===== config.mk =====
export PLATFORM = ihp-sg13g2
export DESIGN_NAME = snn_image_loader_flat
export DESIGN_NICKNAME = d
export VERILOG_FILES = /design/src/rtl/snn_image_loader_pkg.sv /design/src/rtl/snn_image_loader_if.sv /design/src/rtl/snn_img_buf.sv /design/src/rtl/snn_image_loader.sv /design/src/flat_wrapper.sv
export SDC_FILE = /design/constraint.sdc
export NUM_CORES = 1
export LEC_CHECK = 0
export ABC_AREA = 1
export BUFFER_PORTS_ARGS = -buffer_cell sg13g2_buf_2
export CORE_MARGIN = 25
export CORE_UTILIZATION = 60
export DETAILED_ROUTE_END_ITERATION = 8
export PLACE_DENSITY = 0.89
export SYNTH_ARGS = -nofsm -noshare
export SYNTH_HDL_FRONTEND = slang
export SYNTH_SLANG_ARGS = --single-unit

===== constraint.sdc =====
create_clock -name clk -period 1.8 [get_ports clk]
set_input_delay 0.18 -clock clk [delete_from_list [all_inputs] [get_ports clk]]
set_output_delay 0.18 -clock clk [all_outputs]
set_load 0.02 [all_outputs]

===== src/rtl/snn_image_loader_pkg.sv =====
// Shared constants and FSM state type for the SNN image loader.
package snn_image_loader_pkg;

  localparam int unsigned NUM_PIXELS = 784;
  localparam int unsigned BYTE_W     = 8;
  localparam int unsigned NUM_BYTES  = NUM_PIXELS / BYTE_W;
  localparam int unsigned ADDR_W     = 10;
  localparam int unsigned SEL_W      = $clog2(BYTE_W);
  localparam int unsigned BIDX_W     = ADDR_W - SEL_W;

  typedef enum logic [1:0] {StLoad, StKick, StRun, StResult} loader_state_t;

endpackage


===== src/rtl/snn_image_loader_if.sv =====
// Byte streams and snn_core handshake bundled between host/core side and the loader.
interface snn_image_loader_if;
  import snn_image_loader_pkg::*;

  logic [BYTE_W-1:0] rx_data;
  logic              rx_valid;
  logic              rx_ready;
  logic              start;
  logic [ADDR_W-1:0] addr_input_unit;
  logic              q_input;
  logic              done;
  logic [3:0]        digit;
  logic [7:0]        tx_data;
  logic              tx_valid;
  logic              tx_ready;
  logic              busy;

  modport slave (
    input  rx_data, rx_valid, addr_input_unit, done, digit, tx_ready,
    output rx_ready, start, q_input, tx_data, tx_valid, busy
  );

  modport master (
    output rx_data, rx_valid, addr_input_unit, done, digit, tx_ready,
    input  rx_ready, start, q_input, tx_data, tx_valid, busy
  );

endinterface


===== src/rtl/snn_img_buf.sv =====
// Image byte RAM: one byte write port, registered single-bit read port.
module snn_img_buf
  import snn_image_loader_pkg::*;
(
  input  logic              clk,
  input  logic              rst,
  input  logic              wr_en_i,
  input  logic [BIDX_W-1:0] wr_idx_i,
  input  logic [BYTE_W-1:0] wr_data_i,
  input  logic [ADDR_W-1:0] rd_addr_i,
  output logic              rd_bit_o
);

  logic [BYTE_W-1:0] mem_q [NUM_BYTES];
  logic [BIDX_W-1:0] rd_idx;
  logic [SEL_W-1:0]  rd_sel;
  logic              rd_bit_d, rd_bit_q;

  assign rd_idx = rd_addr_i[ADDR_W-1:SEL_W];
  assign rd_sel = rd_addr_i[SEL_W-1:0];

  // Storage is never cleared: reset only discards the partially received image.
  always_ff @(posedge clk) begin
    if (wr_en_i) begin
      mem_q[wr_idx_i] <= wr_data_i;
    end
  end

  always_comb begin
    rd_bit_d = 1'b0;
    if (rd_addr_i < ADDR_W'(NUM_PIXELS)) begin
      rd_bit_d = mem_q[rd_idx][rd_sel];
    end
  end

  always_ff @(posedge clk) begin
    if (rst) begin
      rd_bit_q <= 1'b0;
    end else begin
      rd_bit_q <= rd_bit_d;
    end
  end

  assign rd_bit_o = rd_bit_q;

endmodule


===== src/rtl/snn_image_loader.sv =====
// Host endpoint for snn_core: load image bytes, kick core, serve pixels, return digit.
// Define SNN_ASCII_DIGIT_EN to return the digit as ASCII ('0' + digit).
module snn_image_loader
  import snn_image_loader_pkg::*;
(
  input  logic               clk,
  input  logic               rst,
  snn_image_loader_if.slave  bus
);

  loader_state_t     state_q;
  logic [BIDX_W-1:0] byte_cnt_q;
  logic              rx_ready_q;
  logic              start_q;
  logic              tx_valid_q;
  logic [7:0]        tx_data_q;
  logic              busy_q;
  logic              rx_fire;
  logic              last_byte;

  function automatic logic [7:0] digit_byte(input logic [3:0] d);
`ifdef SNN_ASCII_DIGIT_EN
    return 8'h30 + {4'h0, d};
`else
    return {4'h0, d};
`endif
  endfunction

  // rx_ready_q is high exactly in StLoad, so it gates buffer writes to that state.
  assign rx_fire   = bus.rx_valid & rx_ready_q;
  assign last_byte = (byte_cnt_q == BIDX_W'(NUM_BYTES - 1));

  always_ff @(posedge clk) begin
    if (rst) begin
      state_q    <= StLoad;
      byte_cnt_q <= '0;
      rx_ready_q <= 1'b1;
      start_q    <= 1'b0;
      tx_valid_q <= 1'b0;
      tx_data_q  <= 8'h00;
      busy_q     <= 1'b0;
    end else begin
      start_q <= 1'b0;
      unique case (state_q)
        StLoad: begin
          if (rx_fire) begin
            if (last_byte) begin
              byte_cnt_q <= '0;
              rx_ready_q <= 1'b0;
              start_q    <= 1'b1;
              busy_q     <= 1'b1;
              state_q    <= StKick;
            end else begin
              byte_cnt_q <= byte_cnt_q + 1'b1;
            end
          end
        end
        StKick: state_q <= StRun;
        StRun: begin
          if (bus.done) begin
            tx_data_q  <= digit_byte(bus.digit);
            tx_valid_q <= 1'b1;
            state_q    <= StResult;
          end
        end
        StResult: begin
          if (bus.tx_ready) begin
            tx_valid_q <= 1'b0;
            rx_ready_q <= 1'b1;
            busy_q     <= 1'b0;
            state_q    <= StLoad;
          end
        end
        default: state_q <= StLoad;
      endcase
    end
  end

  snn_img_buf u_img_buf (
    .clk       (clk),
    .rst       (rst),
    .wr_en_i   (rx_fire),
    .wr_idx_i  (byte_cnt_q),
    .wr_data_i (bus.rx_data),
    .rd_addr_i (bus.addr_input_unit),
    .rd_bit_o  (bus.q_input)
  );

  assign bus.rx_ready = rx_ready_q;
  assign bus.start    = start_q;
  assign bus.tx_valid = tx_valid_q;
  assign bus.tx_data  = tx_data_q;
  assign bus.busy     = busy_q;

endmodule

===== src/flat_wrapper.sv =====
// flat-port wrapper written by rule: the top's interface ports become plain ports
module snn_image_loader_flat import snn_image_loader_pkg::*;
  (clk, rst, bus_rx_data, bus_rx_valid, bus_addr_input_unit, bus_done, bus_digit, bus_tx_ready, bus_rx_ready, bus_start, bus_q_input, bus_tx_data, bus_tx_valid, bus_busy);
  snn_image_loader_if bus_i ();
  input  logic clk;
  input  logic rst;
  input wire logic [$bits(bus_i.rx_data)-1:0] bus_rx_data;
  input wire logic [$bits(bus_i.rx_valid)-1:0] bus_rx_valid;
  input wire logic [$bits(bus_i.addr_input_unit)-1:0] bus_addr_input_unit;
  input wire logic [$bits(bus_i.done)-1:0] bus_done;
  input wire logic [$bits(bus_i.digit)-1:0] bus_digit;
  input wire logic [$bits(bus_i.tx_ready)-1:0] bus_tx_ready;
  output wire logic [$bits(bus_i.rx_ready)-1:0] bus_rx_ready;
  output wire logic [$bits(bus_i.start)-1:0] bus_start;
  output wire logic [$bits(bus_i.q_input)-1:0] bus_q_input;
  output wire logic [$bits(bus_i.tx_data)-1:0] bus_tx_data;
  output wire logic [$bits(bus_i.tx_valid)-1:0] bus_tx_valid;
  output wire logic [$bits(bus_i.busy)-1:0] bus_busy;
  assign bus_i.rx_data = bus_rx_data;
  assign bus_i.rx_valid = bus_rx_valid;
  assign bus_i.addr_input_unit = bus_addr_input_unit;
  assign bus_i.done = bus_done;
  assign bus_i.digit = bus_digit;
  assign bus_i.tx_ready = bus_tx_ready;
  assign bus_rx_ready = bus_i.rx_ready;
  assign bus_start = bus_i.start;
  assign bus_q_input = bus_i.q_input;
  assign bus_tx_data = bus_i.tx_data;
  assign bus_tx_valid = bus_i.tx_valid;
  assign bus_busy = bus_i.busy;
  snn_image_loader u_core (.clk(clk), .rst(rst), .bus(bus_i));
endmodule

==> impl_metrics.xml, run 1 <==
<?xml version="1.0" encoding="UTF-8"?>
<metrics>
  <group name="die">
    <metric name="tapCellCount" unit="">0</metric>
    <metric name="starting_density_of_the_core" unit="">0.6094</metric>
    <metric name="fp.dieArea" unit="sq um">164900</metric>
    <metric name="core_area" unit="sq um">124900</metric>
    <metric name="ioPinCount" unit="">40</metric>
    <metric name="placementRows" unit="">93</metric>
    <metric name="die-height" unit="um">406.1</metric>
    <metric name="die_x" unit="um">406.1</metric>
  </group>
  <group name="power">
    <metric name="power_density" unit="nW/um^2">494.7</metric>
    <metric name="internal_power" unit="mW">36.28</metric>
    <metric name="clock_power_share" unit="">0.363</metric>
    <metric name="peakVddDrop" unit="mV">33.93</metric>
    <metric name="netSwitchingFraction" unit="">0.1724</metric>
    <metric name="seq_power_share" unit="">0.570</metric>
    <metric name="leakagePower" unit="nW">2951</metric>
    <metric name="pwr-share-comb" unit="">0.067</metric>
    <metric name="p_switching" unit="mW">7.560</metric>
  </group>
  <group name="cells_and_area">
    <metric name="layout.core_utilization" unit="">0.7098</metric>
    <metric name="area.growth.synth_to_final" unit="%">16.48</metric>
    <metric name="layout.cells.most_common" unit="">nand2_1</metric>
    <metric name="nets" unit="">6074</metric>
    <metric name="layout_common_cells" unit="">nand2_1, o21ai_1, dfrbpq_1, tiehi, buf_1</metric>
    <metric name="regArea" unit="sq um">39290</metric>
    <metric name="stdcell_area" unit="sq um">88630</metric>
    <metric name="drive_gt1_frac" unit="">0.08899</metric>
    <metric name="multi_input_area" unit="sq um">27850</metric>
    <metric name="insertedDiodeCount" unit="">0</metric>
    <metric name="filler_cell_count" unit="">5094</metric>
  </group>
  <group name="setup_path">
    <metric name="crit_path_end_kind" unit="">flop</metric>
    <metric name="cp_data_arrival_time" unit="ns">2.03</metric>
    <metric name="critical_path_required" unit="ns">2.04</metric>
    <metric name="sort_of_element_at_the_start_of_the_critical_path" unit="">primary input</metric>
    <metric name="worst-setup-path-type" unit="">primary input to flop</metric>
    <metric name="path_max_fanout" unit="">8</metric>
  </group>
  <group name="detailed_routing">
    <metric name="post-route-drc-count" unit="">0</metric>
    <metric name="metal3_wirelength" unit="mm">75.46</metric>
    <metric name="detailedRoute.firstPassIterationCount" unit="">5</metric>
    <metric name="detail_route.vias_per_cell" unit="">6.389</metric>
    <metric name="avgRoutedWirePerCell" unit="um">29.62</metric>
    <metric name="detail_route.wirelength" unit="mm">179.4</metric>
    <metric name="detail_route.iter0.violations" unit="">3539</metric>
    <metric name="dr_total_vias" unit="">38700</metric>
    <metric name="drtAntennaViolNets" unit="">0</metric>
    <metric name="metal4RoutedLength" unit="mm">19.44</metric>
    <metric name="metal2_routed_length" unit="mm">83.38</metric>
  </group>
  <group name="placed_design">
    <metric name="portBuffers" unit="">35</metric>
    <metric name="dpl.hpwl" unit="mm">127.4</metric>
    <metric name="dp_worst_slack" unit="ns">-0.4877</metric>
    <metric name="post_dp_cell_area" unit="sq um">82450</metric>
    <metric name="place.gp.congestion" unit="">0.5316</metric>
  </group>
  <group name="sta">
    <metric name="final_max_slew_viol_count" unit="">0</metric>
    <metric name="ratio_of_final_minimum_period_to_clock_period" unit="">0.9961</metric>
    <metric name="final.setup_skew" unit="ns">0.02446</metric>
    <metric name="fin_hold_ws" unit="ns">0.1157</metric>
    <metric name="max_fanout_violation_count" unit="">1</metric>
    <metric name="worstMarginPinSlew" unit="ns">0.4548</metric>
    <metric name="report.final.setup_viol" unit="">0</metric>
    <metric name="post-route-worst-setup-slack" unit="ns">0.007044</metric>
    <metric name="setup_tns" unit="ns">0</metric>
    <metric name="clock.fmax" unit="MHz">557.7</metric>
    <metric name="timing_hold_violations_final" unit="">0</metric>
    <metric name="finalWorstPathRequiredPeriod" unit="ns">1.793</metric>
    <metric name="worst_slew_margin_rel" unit="">0.8186</metric>
  </group>
  <group name="logic_synthesis">
    <metric name="sequential_element_share_of_the_synthesized_area" unit="">0.5164</metric>
    <metric name="synth_warnings" unit="">1</metric>
    <metric name="netlist_area" unit="sq um">76090</metric>
    <metric name="synth.largest_area_cell" unit="">dfrbpq_1</metric>
    <metric name="ys_seq_elements" unit="">802</metric>
    <metric name="syn-instance-count" unit="">4771</metric>
    <metric name="yosys-top-cells-area" unit="">dfrbpq_1, nand2_1, o21ai_1, nand3_1, buf_4</metric>
    <metric name="yosys.area.top_type_share" unit="">0.5164</metric>
    <metric name="ys_types" unit="">35</metric>
    <metric name="postSynthAreaPerCell" unit="sq um">15.95</metric>
  </group>
  <group name="run_status">
    <metric name="violations" unit="">fanout limit</metric>
    <metric name="result_of_the_run" unit="">finished, violations left</metric>
  </group>
  <group name="cts">
    <metric name="cts_root_buf" unit="">buf_16</metric>
    <metric name="cts_buffers" unit="">118</metric>
    <metric name="cts-htree-levels" unit="">4</metric>
    <metric name="clock_latency" unit="ns">0.36</metric>
    <metric name="cts.reportedPaths.clkPinSlew" unit="ns">0.03</metric>
    <metric name="cts.sink_count" unit="">802</metric>
    <metric name="cts_tree" unit="">built</metric>
    <metric name="cts-root-to-sink-buffers" unit="">3</metric>
  </group>
  <group name="run">
    <metric name="maxCapViolations" unit="">0</metric>
  </group>
  <group name="grt">
    <metric name="global_route.overflow_total" unit="">0</metric>
    <metric name="antenna_found_initial" unit="">0</metric>
    <metric name="first_global_vias" unit="">36350</metric>
    <metric name="global_routing_usage_summed_across_all_routing_layers" unit="">0.1373</metric>
    <metric name="grt_pass1_wl" unit="mm">268.3</metric>
    <metric name="maximum_number_of_pins_on_one_net_before_global_route_repair" unit="">17</metric>
  </group>
  <group name="hold_path">
    <metric name="worst_hold_path_class" unit="">primary input to flop</metric>
  </group>
</metrics>
[synth_stat cells (all sizes together)]
| cell type | instances |
|---|---|
| and3 | 3 |
| and2 | 3 |
| nand3b | 51 |
| o21ai | 916 |
| a21o | 2 |
| nand4 | 1 |
| tiehi | 1 |
| buf | 484 |
| inv | 202 |
| nand2b | 291 |
| mux2 | 3 |
| nor3 | 36 |
| nand2 | 1202 |
| nor4 | 1 |
| tielo | 1 |
| a22oi | 5 |
| nand3 | 390 |
| nor2 | 152 |
| dlygate4sd2 | 1 |
| dfrbpq | 802 |
| a21oi | 192 |
| nor2b | 32 |
[metrics by stage]
stage                     std cells  total power, mW
final                          6057            43.85
after global placement         5907            27.75
after floorplan                5575            27.06
after CTS                      6053            43.58
after global routing           6057            44.63
after detailed placement       5912            27.85
[metal layers]
metal,global-route usage,up-vias,share of wire
Metal1,-,17950,-
Metal4,0.01658,76,0.11
Metal3,0.2085,2769,0.42
Metal5,0.001418,-,0.0064
Metal2,0.3364,17900,0.46
[power by group through the flow]
stage	combinational [mW]	clock, mW	sequential, mW
finish	2.93	15.9	25.0
global route	3.15	16.5	25.0
CTS	2.78	15.8	25.0
detailed placement	2.68	0	25.2
global placement	2.60	0	25.2
floorplan	1.96	0	25.1
[worst paths after layout]
kind,from,end,slack (ns),cells past startpoint
max reg2reg,u_core.bus.rx_ready,u_core.u_img_buf.mem_q[0][2],0.08,8
min reg2reg,u_core.u_img_buf.mem_q[11][3],u_core.u_img_buf.mem_q[11][3],0.29,2
min,bus_addr_input_unit[2],u_core.u_img_buf.rd_bit_o,0.12,4
max,bus_addr_input_unit[5],u_core.u_img_buf.rd_bit_o,0.007,20
[cell families after synthesis]
family	synth area share
other	0.0001908
AOI/OAI and AO/OA	0.1339
buffers and inverters	0.1176
muxes	0.0007154
DFF	0.5164
and+or+nand+nor	0.2312
[critical path, cell delays in order]
cell and delay (ns):
buf_2 0.11, buf_4 0.11, inv_8 0.06, buf_8 0.10, buf_8 0.07, buf_2 0.12
buf_1 0.10, nand2_1 0.07, nand3_1 0.07, nand3_1 0.19, nand3_1 0.11, nand2_1 0.09
nand2_1 0.05, nand3_1 0.16, nand2_2 0.10, nand2_1 0.07, nand2_1 0.05, a21oi_2 0.07
nand2_2 0.04, nor2b_2 0.09
[timing repair]
item	in CTS	in global routing
endpoints found under the hold margin	10	2
endpoints found under the setup margin	1	73
pin swaps	0	2
cloned	0	0
gates resized for setup	3	9
setup buffers	0	2
hold buffers	11	2
[cell type report]
| cell class | instances | area share |
|---|---|---|
| clock buffers | 130 | 0.06653 |
| inverters | 202 | 0.01306 |
| multi-input cells | 3280 | 0.3142 |
| flip-flops and latches | 802 | 0.4433 |
| tie cells | 806 | 0.06600 |
| repair buffers | 837 | 0.09693 |
[registers in the layout, summed over array words and instances (netlist names)]
name,cells
u_core.bus.busy,1
u_core.bus.tx_valid,1
u_core.state_q,2
u_core.bus.start,1
u_core.bus.rx_ready,1
u_core.u_img_buf.mem_q,784
u_core.u_img_buf.rd_bit_o,1
u_core.bus.tx_data,4
u_core.byte_cnt_q,7
(Power assumes the default switching activity.)
==> run 2, diff against run 1 <==
BUFFER_PORTS_ARGS = not set   (was -buffer_cell sg13g2_buf_2)
DONT_BUFFER_PORTS = 1   (was not set)
PLACE_DENSITY = 0.88   (was 0.89)
clock period = 2.28 ns   (was 1.8 ns; I/O delays follow)
==> run 2 against run 1 <==
The flow still finishes with violations (fanout limit). Clock skew fell by 0.0046 ns. Worst hold slack got worse by 0.043 ns. Sequential cell count stayed put. Clock power fell by 21%. Highest routed layer unchanged. Worst setup slack gained 0.15 ns.
==> impl_metrics.xml, run 2 (synthesized netlist as in run 1, its figures left out) <==
<?xml version="1.0" encoding="UTF-8"?>
<metrics>
  <group name="cts">
    <metric name="cts-htree-levels" unit="">4</metric>
    <metric name="cts_root_buf" unit="">buf_16</metric>
    <metric name="cts-root-to-sink-buffers" unit="">3</metric>
    <metric name="cts_tree" unit="">built</metric>
    <metric name="cts.sink_count" unit="">802</metric>
    <metric name="cts_buffers" unit="">118</metric>
    <metric name="cts.reportedPaths.clkPinSlew" unit="ns">0.03</metric>
    <metric name="clock_latency" unit="ns">0.36</metric>
  </group>
  <group name="sta">
    <metric name="final.setup_skew" unit="ns">0.01986</metric>
    <metric name="fin_hold_ws" unit="ns">0.07305</metric>
    <metric name="worstMarginPinSlew" unit="ns">0.9840</metric>
    <metric name="finalWorstPathRequiredPeriod" unit="ns">2.126</metric>
    <metric name="report.final.setup_viol" unit="">0</metric>
    <metric name="clock.fmax" unit="MHz">470.4</metric>
    <metric name="ratio_of_final_minimum_period_to_clock_period" unit="">0.9325</metric>
    <metric name="max_fanout_violation_count" unit="">1</metric>
    <metric name="final_max_slew_viol_count" unit="">0</metric>
    <metric name="timing_hold_violations_final" unit="">0</metric>
    <metric name="worst_slew_margin_rel" unit="">0.6075</metric>
  </group>
  <group name="die">
    <metric name="die_x" unit="um">406.1</metric>
    <metric name="starting_density_of_the_core" unit="">0.6094</metric>
    <metric name="fp.dieArea" unit="sq um">164900</metric>
    <metric name="core_area" unit="sq um">124900</metric>
    <metric name="placementRows" unit="">93</metric>
    <metric name="ioPinCount" unit="">40</metric>
    <metric name="tapCellCount" unit="">0</metric>
    <metric name="die-height" unit="um">406.1</metric>
  </group>
  <group name="power">
    <metric name="p_switching" unit="mW">5.672</metric>
    <metric name="leakagePower" unit="nW">3048</metric>
    <metric name="clock_power_share" unit="">0.366</metric>
    <metric name="netSwitchingFraction" unit="">0.1661</metric>
    <metric name="internal_power" unit="mW">28.48</metric>
    <metric name="peakVddDrop" unit="mV">10.97</metric>
    <metric name="pwr-share-comb" unit="">0.055</metric>
    <metric name="seq_power_share" unit="">0.578</metric>
    <metric name="power_density" unit="nW/um^2">399.6</metric>
  </group>
  <group name="hold_path">
    <metric name="worstHoldStart" unit="">rst</metric>
    <metric name="worst_hold_path_class" unit="">primary input to flop</metric>
  </group>
  <group name="setup_path">
    <metric name="sort_of_element_at_the_start_of_the_critical_path" unit="">primary input</metric>
    <metric name="critPathSlowestCell" unit="">nand3_1</metric>
    <metric name="cp_data_arrival_time" unit="ns">2.35</metric>
    <metric name="crit_path_max_incr_delay" unit="ns">0.15</metric>
    <metric name="path_max_fanout" unit="">364</metric>
    <metric name="worstReg2RegStart" unit="">u_core.bus.rx_ready</metric>
    <metric name="worst-setup-path-type" unit="">primary input to flop</metric>
    <metric name="critical_path.most_common_cell" unit="">nand2_2</metric>
    <metric name="critical_path_required" unit="ns">2.51</metric>
    <metric name="crit_path_end_kind" unit="">flop</metric>
    <metric name="crit_buf_inv" unit="">5</metric>
    <metric name="timing.critical_path.cells" unit="">inv_16 -&gt; buf_16 -&gt; buf_4 -&gt; buf_2 -&gt; buf_2 -&gt; nand2b_1 -&gt; nand3_1 -&gt; nand2_1 -&gt; nand2_1 -&gt; nand3_1 -&gt; nand3_1 -&gt; nand3_1 -&gt; nand2_2 -&gt; nand2_2 -&gt; nand2_2 -&gt; nand2_2 -&gt; nand2_2 -&gt; nand2_1 -&gt; nand2_1 -&gt; nor2b_2</metric>
    <metric name="crit_start" unit="">bus_addr_input_unit[5]</metric>
    <metric name="cpLargestDelayFamily" unit="">simple AND/OR/NAND/NOR gates</metric>
  </group>
  <group name="detailed_routing">
    <metric name="avgRoutedWirePerCell" unit="um">28.55</metric>
    <metric name="dr_total_vias" unit="">36450</metric>
    <metric name="detail_route.iter0.violations" unit="">2920</metric>
    <metric name="detail_route.vias_per_cell" unit="">6.278</metric>
    <metric name="drtAntennaViolNets" unit="">0</metric>
    <metric name="detail_route.wirelength" unit="mm">165.7</metric>
    <metric name="detailedRoute.firstPassIterationCount" unit="">5</metric>
    <metric name="post-route-drc-count" unit="">0</metric>
  </group>
  <group name="placed_design">
    <metric name="dpl.hpwl" unit="mm">113.4</metric>
    <metric name="portBuffers" unit="">0</metric>
    <metric name="place.gp.congestion" unit="">0.5149</metric>
    <metric name="post_dp_cell_area" unit="sq um">79050</metric>
  </group>
  <group name="cells_and_area">
    <metric name="stdcell_area" unit="sq um">85470</metric>
    <metric name="nets" unit="">5819</metric>
    <metric name="largest_register_ffs" unit="">784</metric>
    <metric name="layout.cells.most_common" unit="">nand2_1</metric>
    <metric name="largest_register" unit="">u_core.u_img_buf.mem_q</metric>
    <metric name="area.growth.synth_to_final" unit="%">12.33</metric>
    <metric name="layout_common_cells" unit="">nand2_1, o21ai_1, dfrbpq_1, tiehi, buf_1</metric>
    <metric name="drive_gt1_frac" unit="">0.06481</metric>
  </group>
  <group name="run_status">
    <metric name="violations" unit="">fanout limit</metric>
    <metric name="result_of_the_run" unit="">finished, violations left</metric>
  </group>
  <group name="grt">
    <metric name="global_route.overflow_total" unit="">0</metric>
    <metric name="first_global_vias" unit="">34490</metric>
    <metric name="grt_pass1_wl" unit="mm">249.2</metric>
    <metric name="global_routing_usage_summed_across_all_routing_layers" unit="">0.1268</metric>
    <metric name="antenna_found_initial" unit="">0</metric>
    <metric name="maximum_number_of_pins_on_one_net_before_global_route_repair" unit="">365</metric>
  </group>
  <group name="run">
    <metric name="maxCapViolations" unit="">0</metric>
  </group>
</metrics>
==> run 2: metrics by stage <==
stage	TNS (ns)	setup WS, ns	power [mW]	utilization	std cells
final	0	0.1540	34.15	0.6845	5805
after detailed placement	-0.4265	-0.4265	21.60	0.6331	5655
after global routing	-0.04767	-0.04767	34.80	0.6844	5802
after CTS	0	0.03029	33.97	0.6829	5802
after global placement	-0.3783	-0.3783	21.54	0.6330	5653
after floorplan	0	0.8196	21.36	-	5575
==> run 2: final timing paths <==
| path | end | slack, ns | cells after the start |
|---|---|---|---|
| worst min register to register | u_core.u_img_buf.mem_q[75][3] | 0.29 | 2 |
| worst max register to register | u_core.u_img_buf.mem_q[4][0] | 0.23 | 8 |
| worst max-delay path | u_core.u_img_buf.rd_bit_o | 0.15 | 20 |
| worst min-delay path | u_core.byte_cnt_q[1] | 0.07 | 3 |
==> run 2: final cells by class <==
cell class                 count  area (sq um)
antenna                        3         16.33
sequential                   802         39290
clock buffer                 130          5897
timing repair buffer         582          5311
tie                          806          5850
fill                        5472         39400
inverter                     202          1174
multi-input combinational   3280         27930
==> run 2: worst reg2reg max path: stages (launching register included) <==
cell and delay (ns):
dfrbpq_1 0.27, nand2_1 0.19, inv_2 0.12, nand2_2 0.12, nor3_2 0.12, buf_1 0.40, nand2_1 0.35, buf_1 0.22
o21ai_1 0.13
==> run 2: power by group through the flow <==
stage          combinational [mW]  clock, mW  sequential [mW]
3_3_place_gp                 1.67          0             19.9
4_1_cts                      1.79       12.4             19.7
6_report                     1.90       12.5             19.7
3_5_place_dp                 1.73          0             19.9
5_1_grt                      2.07       13.0             19.8
2_1_floorplan                1.55          0             19.8
==> run 2: repair_timing <==
| item | 4_1_cts | 5_1_grt |
|---|---|---|
| pin swaps | 0 | 16 |
| gates cloned | 0 | 0 |
| hold buffers | 15 | 0 |
| setup endpoints to repair | 1 | 1 |
| setup buffers | 2 | 0 |
| hold endpoints to repair | 19 | 0 |
| gates resized for setup | 5 | 38 |
==> run 2: routing by layer <==
metal,wire (um),global-route usage,up-vias
Metal5,459,0.0003699,-
Metal2,78850,0.3080,16850
Metal1,-,-,17450
Metal4,15110,0.01313,57
Metal3,71300,0.1975,2089
==> run 3, diff against run 2 <==
CELL_PAD_IN_SITES_DETAIL_PLACEMENT = 1   (was not set)
CELL_PAD_IN_SITES_GLOBAL_PLACEMENT = 1   (was not set)
CORE_UTILIZATION = 55   (was 60)
PLACE_DENSITY = 0.95   (was 0.88)
==> run 3 against run 2 <==
The flow still finishes with violations (fanout limit). Sequential power barely moved. Power rose by 4.0%. Largest power group unchanged. Core utilization fell by 6.2 points.
==> impl_metrics.xml, run 3 (synthesized netlist as in run 1, its figures left out) <==
<?xml version="1.0" encoding="UTF-8"?>
<metrics>
  <group name="die">
    <metric name="core_area" unit="sq um">137400</metric>
    <metric name="fp.dieArea" unit="sq um">178000</metric>
    <metric name="ioPinCount" unit="">40</metric>
    <metric name="die-height" unit="um">421.9</metric>
    <metric name="tapCellCount" unit="">0</metric>
    <metric name="placementRows" unit="">98</metric>
    <metric name="die_x" unit="um">421.9</metric>
    <metric name="starting_density_of_the_core" unit="">0.5536</metric>
  </group>
  <group name="detailed_routing">
    <metric name="detail_route.wirelength" unit="mm">275.5</metric>
    <metric name="avgRoutedWirePerCell" unit="um">47.33</metric>
    <metric name="detail_route.vias_per_cell" unit="">7.720</metric>
    <metric name="metal3_wirelength" unit="mm">98.65</metric>
    <metric name="post-route-drc-count" unit="">0</metric>
    <metric name="metal2_routed_length" unit="mm">122.8</metric>
    <metric name="metal4RoutedLength" unit="mm">52.78</metric>
    <metric name="drtAntennaViolNets" unit="">0</metric>
    <metric name="detailedRoute.firstPassIterationCount" unit="">6</metric>
    <metric name="detail_route.iter0.violations" unit="">6084</metric>
    <metric name="dr_total_vias" unit="">44940</metric>
  </group>
  <group name="power">
    <metric name="peakVddDrop" unit="mV">13.66</metric>
    <metric name="power_density" unit="nW/um^2">415.4</metric>
    <metric name="leakagePower" unit="nW">3041</metric>
    <metric name="total_power_of_the_final_layout" unit="mW">35.53</metric>
  </group>
  <group name="sta">
    <metric name="post-route-worst-setup-slack" unit="ns">0.1028</metric>
    <metric name="timing_hold_violations_final" unit="">0</metric>
    <metric name="max_fanout_violation_count" unit="">1</metric>
    <metric name="ratio_of_final_minimum_period_to_clock_period" unit="">0.9549</metric>
    <metric name="clock.fmax" unit="MHz">459.3</metric>
    <metric name="final_max_slew_viol_count" unit="">0</metric>
    <metric name="grt_setup_unrepaired" unit="">yes</metric>
    <metric name="finalWorstPathRequiredPeriod" unit="ns">2.177</metric>
    <metric name="final.setup_skew" unit="ns">0.03129</metric>
    <metric name="worst_slew_margin_rel" unit="">0.7503</metric>
    <metric name="report.final.setup_viol" unit="">0</metric>
    <metric name="worstMarginPinSlew" unit="ns">0.6260</metric>
  </group>
  <group name="setup_path">
    <metric name="timing.critical_path.to" unit="">u_core.u_img_buf.mem_q[33][3]</metric>
    <metric name="sort_of_element_at_the_start_of_the_critical_path" unit="">flop</metric>
    <metric name="path_max_fanout" unit="">8</metric>
    <metric name="crit_path_max_incr_delay" unit="ns">0.46</metric>
    <metric name="cp_data_arrival_time" unit="ns">2.39</metric>
    <metric name="r2r_setup_slack" unit="ns">0.10</metric>
    <metric name="critical_path_required" unit="ns">2.49</metric>
    <metric name="timing.rr.end" unit="">u_core.u_img_buf.mem_q[33][3]</metric>
    <metric name="timing.critical_path.cells" unit="">inv_1 -&gt; nor3_1 -&gt; and2_1 -&gt; nand2_1 -&gt; buf_1 -&gt; o21ai_1</metric>
    <metric name="cpLargestDelayFamily" unit="">simple AND/OR/NAND/NOR gates</metric>
    <metric name="crit_path_end_kind" unit="">flop</metric>
    <metric name="worst-setup-path-type" unit="">flop to flop</metric>
    <metric name="crit_start" unit="">u_core.byte_cnt_q[0]</metric>
    <metric name="timing.critical_path.depth" unit="">6</metric>
    <metric name="crit_buf_inv" unit="">2</metric>
    <metric name="critPathSlowestCell" unit="">and2_1</metric>
    <metric name="worstReg2RegStart" unit="">u_core.byte_cnt_q[0]</metric>
    <metric name="r2r.worst_path.cells" unit="">6</metric>
  </group>
  <group name="cells_and_area">
    <metric name="layout.cells.most_common" unit="">nand2_1</metric>
    <metric name="area.growth.synth_to_final" unit="%">12.43</metric>
    <metric name="largest_register" unit="">u_core.u_img_buf.mem_q</metric>
    <metric name="final_cells" unit="">5821</metric>
    <metric name="layout_common_cells" unit="">nand2_1, o21ai_1, dfrbpq_1, tiehi, buf_1</metric>
    <metric name="filler_cell_count" unit="">8948</metric>
    <metric name="multi_input_area" unit="sq um">27890</metric>
    <metric name="regArea" unit="sq um">39290</metric>
    <metric name="largest_register_ffs" unit="">784</metric>
    <metric name="nets" unit="">5836</metric>
    <metric name="drive_gt1_frac" unit="">0.06049</metric>
  </group>
  <group name="cts">
    <metric name="cts_tree" unit="">built</metric>
    <metric name="cts.sink_count" unit="">802</metric>
    <metric name="cts_buffers" unit="">118</metric>
    <metric name="clock_latency" unit="ns">0.38</metric>
    <metric name="cts-root-to-sink-buffers" unit="">3</metric>
    <metric name="cts.reportedPaths.clkPinSlew" unit="ns">0.03</metric>
    <metric name="cts_root_buf" unit="">buf_16</metric>
    <metric name="cts-htree-levels" unit="">4</metric>
  </group>
  <group name="grt">
    <metric name="global_route.usage.metal3" unit="">0.2341</metric>
    <metric name="maximum_number_of_pins_on_one_net_before_global_route_repair" unit="">365</metric>
    <metric name="grt_most_used_layer" unit="">Metal2</metric>
    <metric name="grt_pass1_wl" unit="mm">362.1</metric>
    <metric name="global_route.overflow_total" unit="">0</metric>
    <metric name="first_global_vias" unit="">41080</metric>
    <metric name="antenna_found_initial" unit="">1</metric>
    <metric name="use_metal2" unit="">0.4608</metric>
    <metric name="global_routing_usage_summed_across_all_routing_layers" unit="">0.1797</metric>
    <metric name="grt_util_metal4" unit="">0.05210</metric>
  </group>
  <group name="placed_design">
    <metric name="place.gp.congestion" unit="">0.5047</metric>
    <metric name="cell_count_post_placement" unit="">5670</metric>
    <metric name="dpl.hpwl" unit="mm">132.8</metric>
    <metric name="portBuffers" unit="">0</metric>
    <metric name="dp_worst_slack" unit="ns">-0.1480</metric>
  </group>
  <group name="run">
    <metric name="maxCapViolations" unit="">0</metric>
  </group>
  <group name="hold_path">
    <metric name="worst_hold_path_class" unit="">primary input to flop</metric>
  </group>
  <group name="run_status">
    <metric name="violations" unit="">fanout limit</metric>
    <metric name="result_of_the_run" unit="">finished, violations left</metric>
  </group>
</metrics>
## run 3: metrics by stage
stage	area (sq um)	setup TNS [ns]	util	hold WS (ns)
floorplan	81920	0	-	0.2648
global placement	79240	-0.1239	0.5765	0.2744
detailed placement	79240	-0.1480	0.5765	0.2789
CTS	85400	0	0.6213	0.01769
global route	85540	-0.4414	0.6224	0.006142
finish	85540	0	0.6224	0.05703
## run 3: worst min-delay path by stage
stage	startpoint	end	slack, ns	cells after the start
after floorplan	u_core.u_img_buf.mem_q[57][2]	u_core.u_img_buf.mem_q[57][2]	0.26	2
after detailed placement	u_core.u_img_buf.mem_q[78][0]	u_core.u_img_buf.mem_q[78][0]	0.28	2
final	bus_addr_input_unit[9]	u_core.u_img_buf.rd_bit_o	0.06	3
after global placement	u_core.u_img_buf.mem_q[26][5]	u_core.u_img_buf.mem_q[26][5]	0.27	2
after CTS	bus_addr_input_unit[2]	u_core.u_img_buf.rd_bit_o	0.02	3
after global routing	bus_addr_input_unit[9]	u_core.u_img_buf.rd_bit_o	0.006	3
## run 3: area by class of cell
type / instances / area share
flip-flops and latches: 802 / 0.4593
multi-input cells: 3280 / 0.3261
clock buffers: 130 / 0.06893
tie cells: 806 / 0.06838
repair buffers: 599 / 0.06346
inverters: 202 / 0.01372
diodes: 2 / 0.0001273
## run 3: metal layers
metal / part of all wire / vias up
Metal1: - / 17450
Metal5: 0.0048 / -
Metal2: 0.45 / 22190
Metal3: 0.36 / 5133
Metal4: 0.19 / 172
## run 3: power breakdown
| part | total [mW] | switching, mW | internal [mW] |
|---|---|---|---|
| sequential | 19.8 | 0.230 | 19.6 |
| combinational | 2.28 | 1.64 | 0.639 |
| clock | 13.5 | 5.18 | 8.28 |
## run 3: repair_timing
| item | in CTS | in global routing |
|---|---|---|
| gates resized for setup | 0 | 21 |
| endpoints found under the setup margin | 0 | 50 |
| endpoints found under the hold margin | 19 | 1 |
| hold buffers | 16 | 1 |
| setup buffers | 0 | 1 |
## run 3: tightest hold or removal path, stage by stage
cell     delay [ns]
a21oi_1        0.06
nand2_1        0.06
nor2b_2        0.04
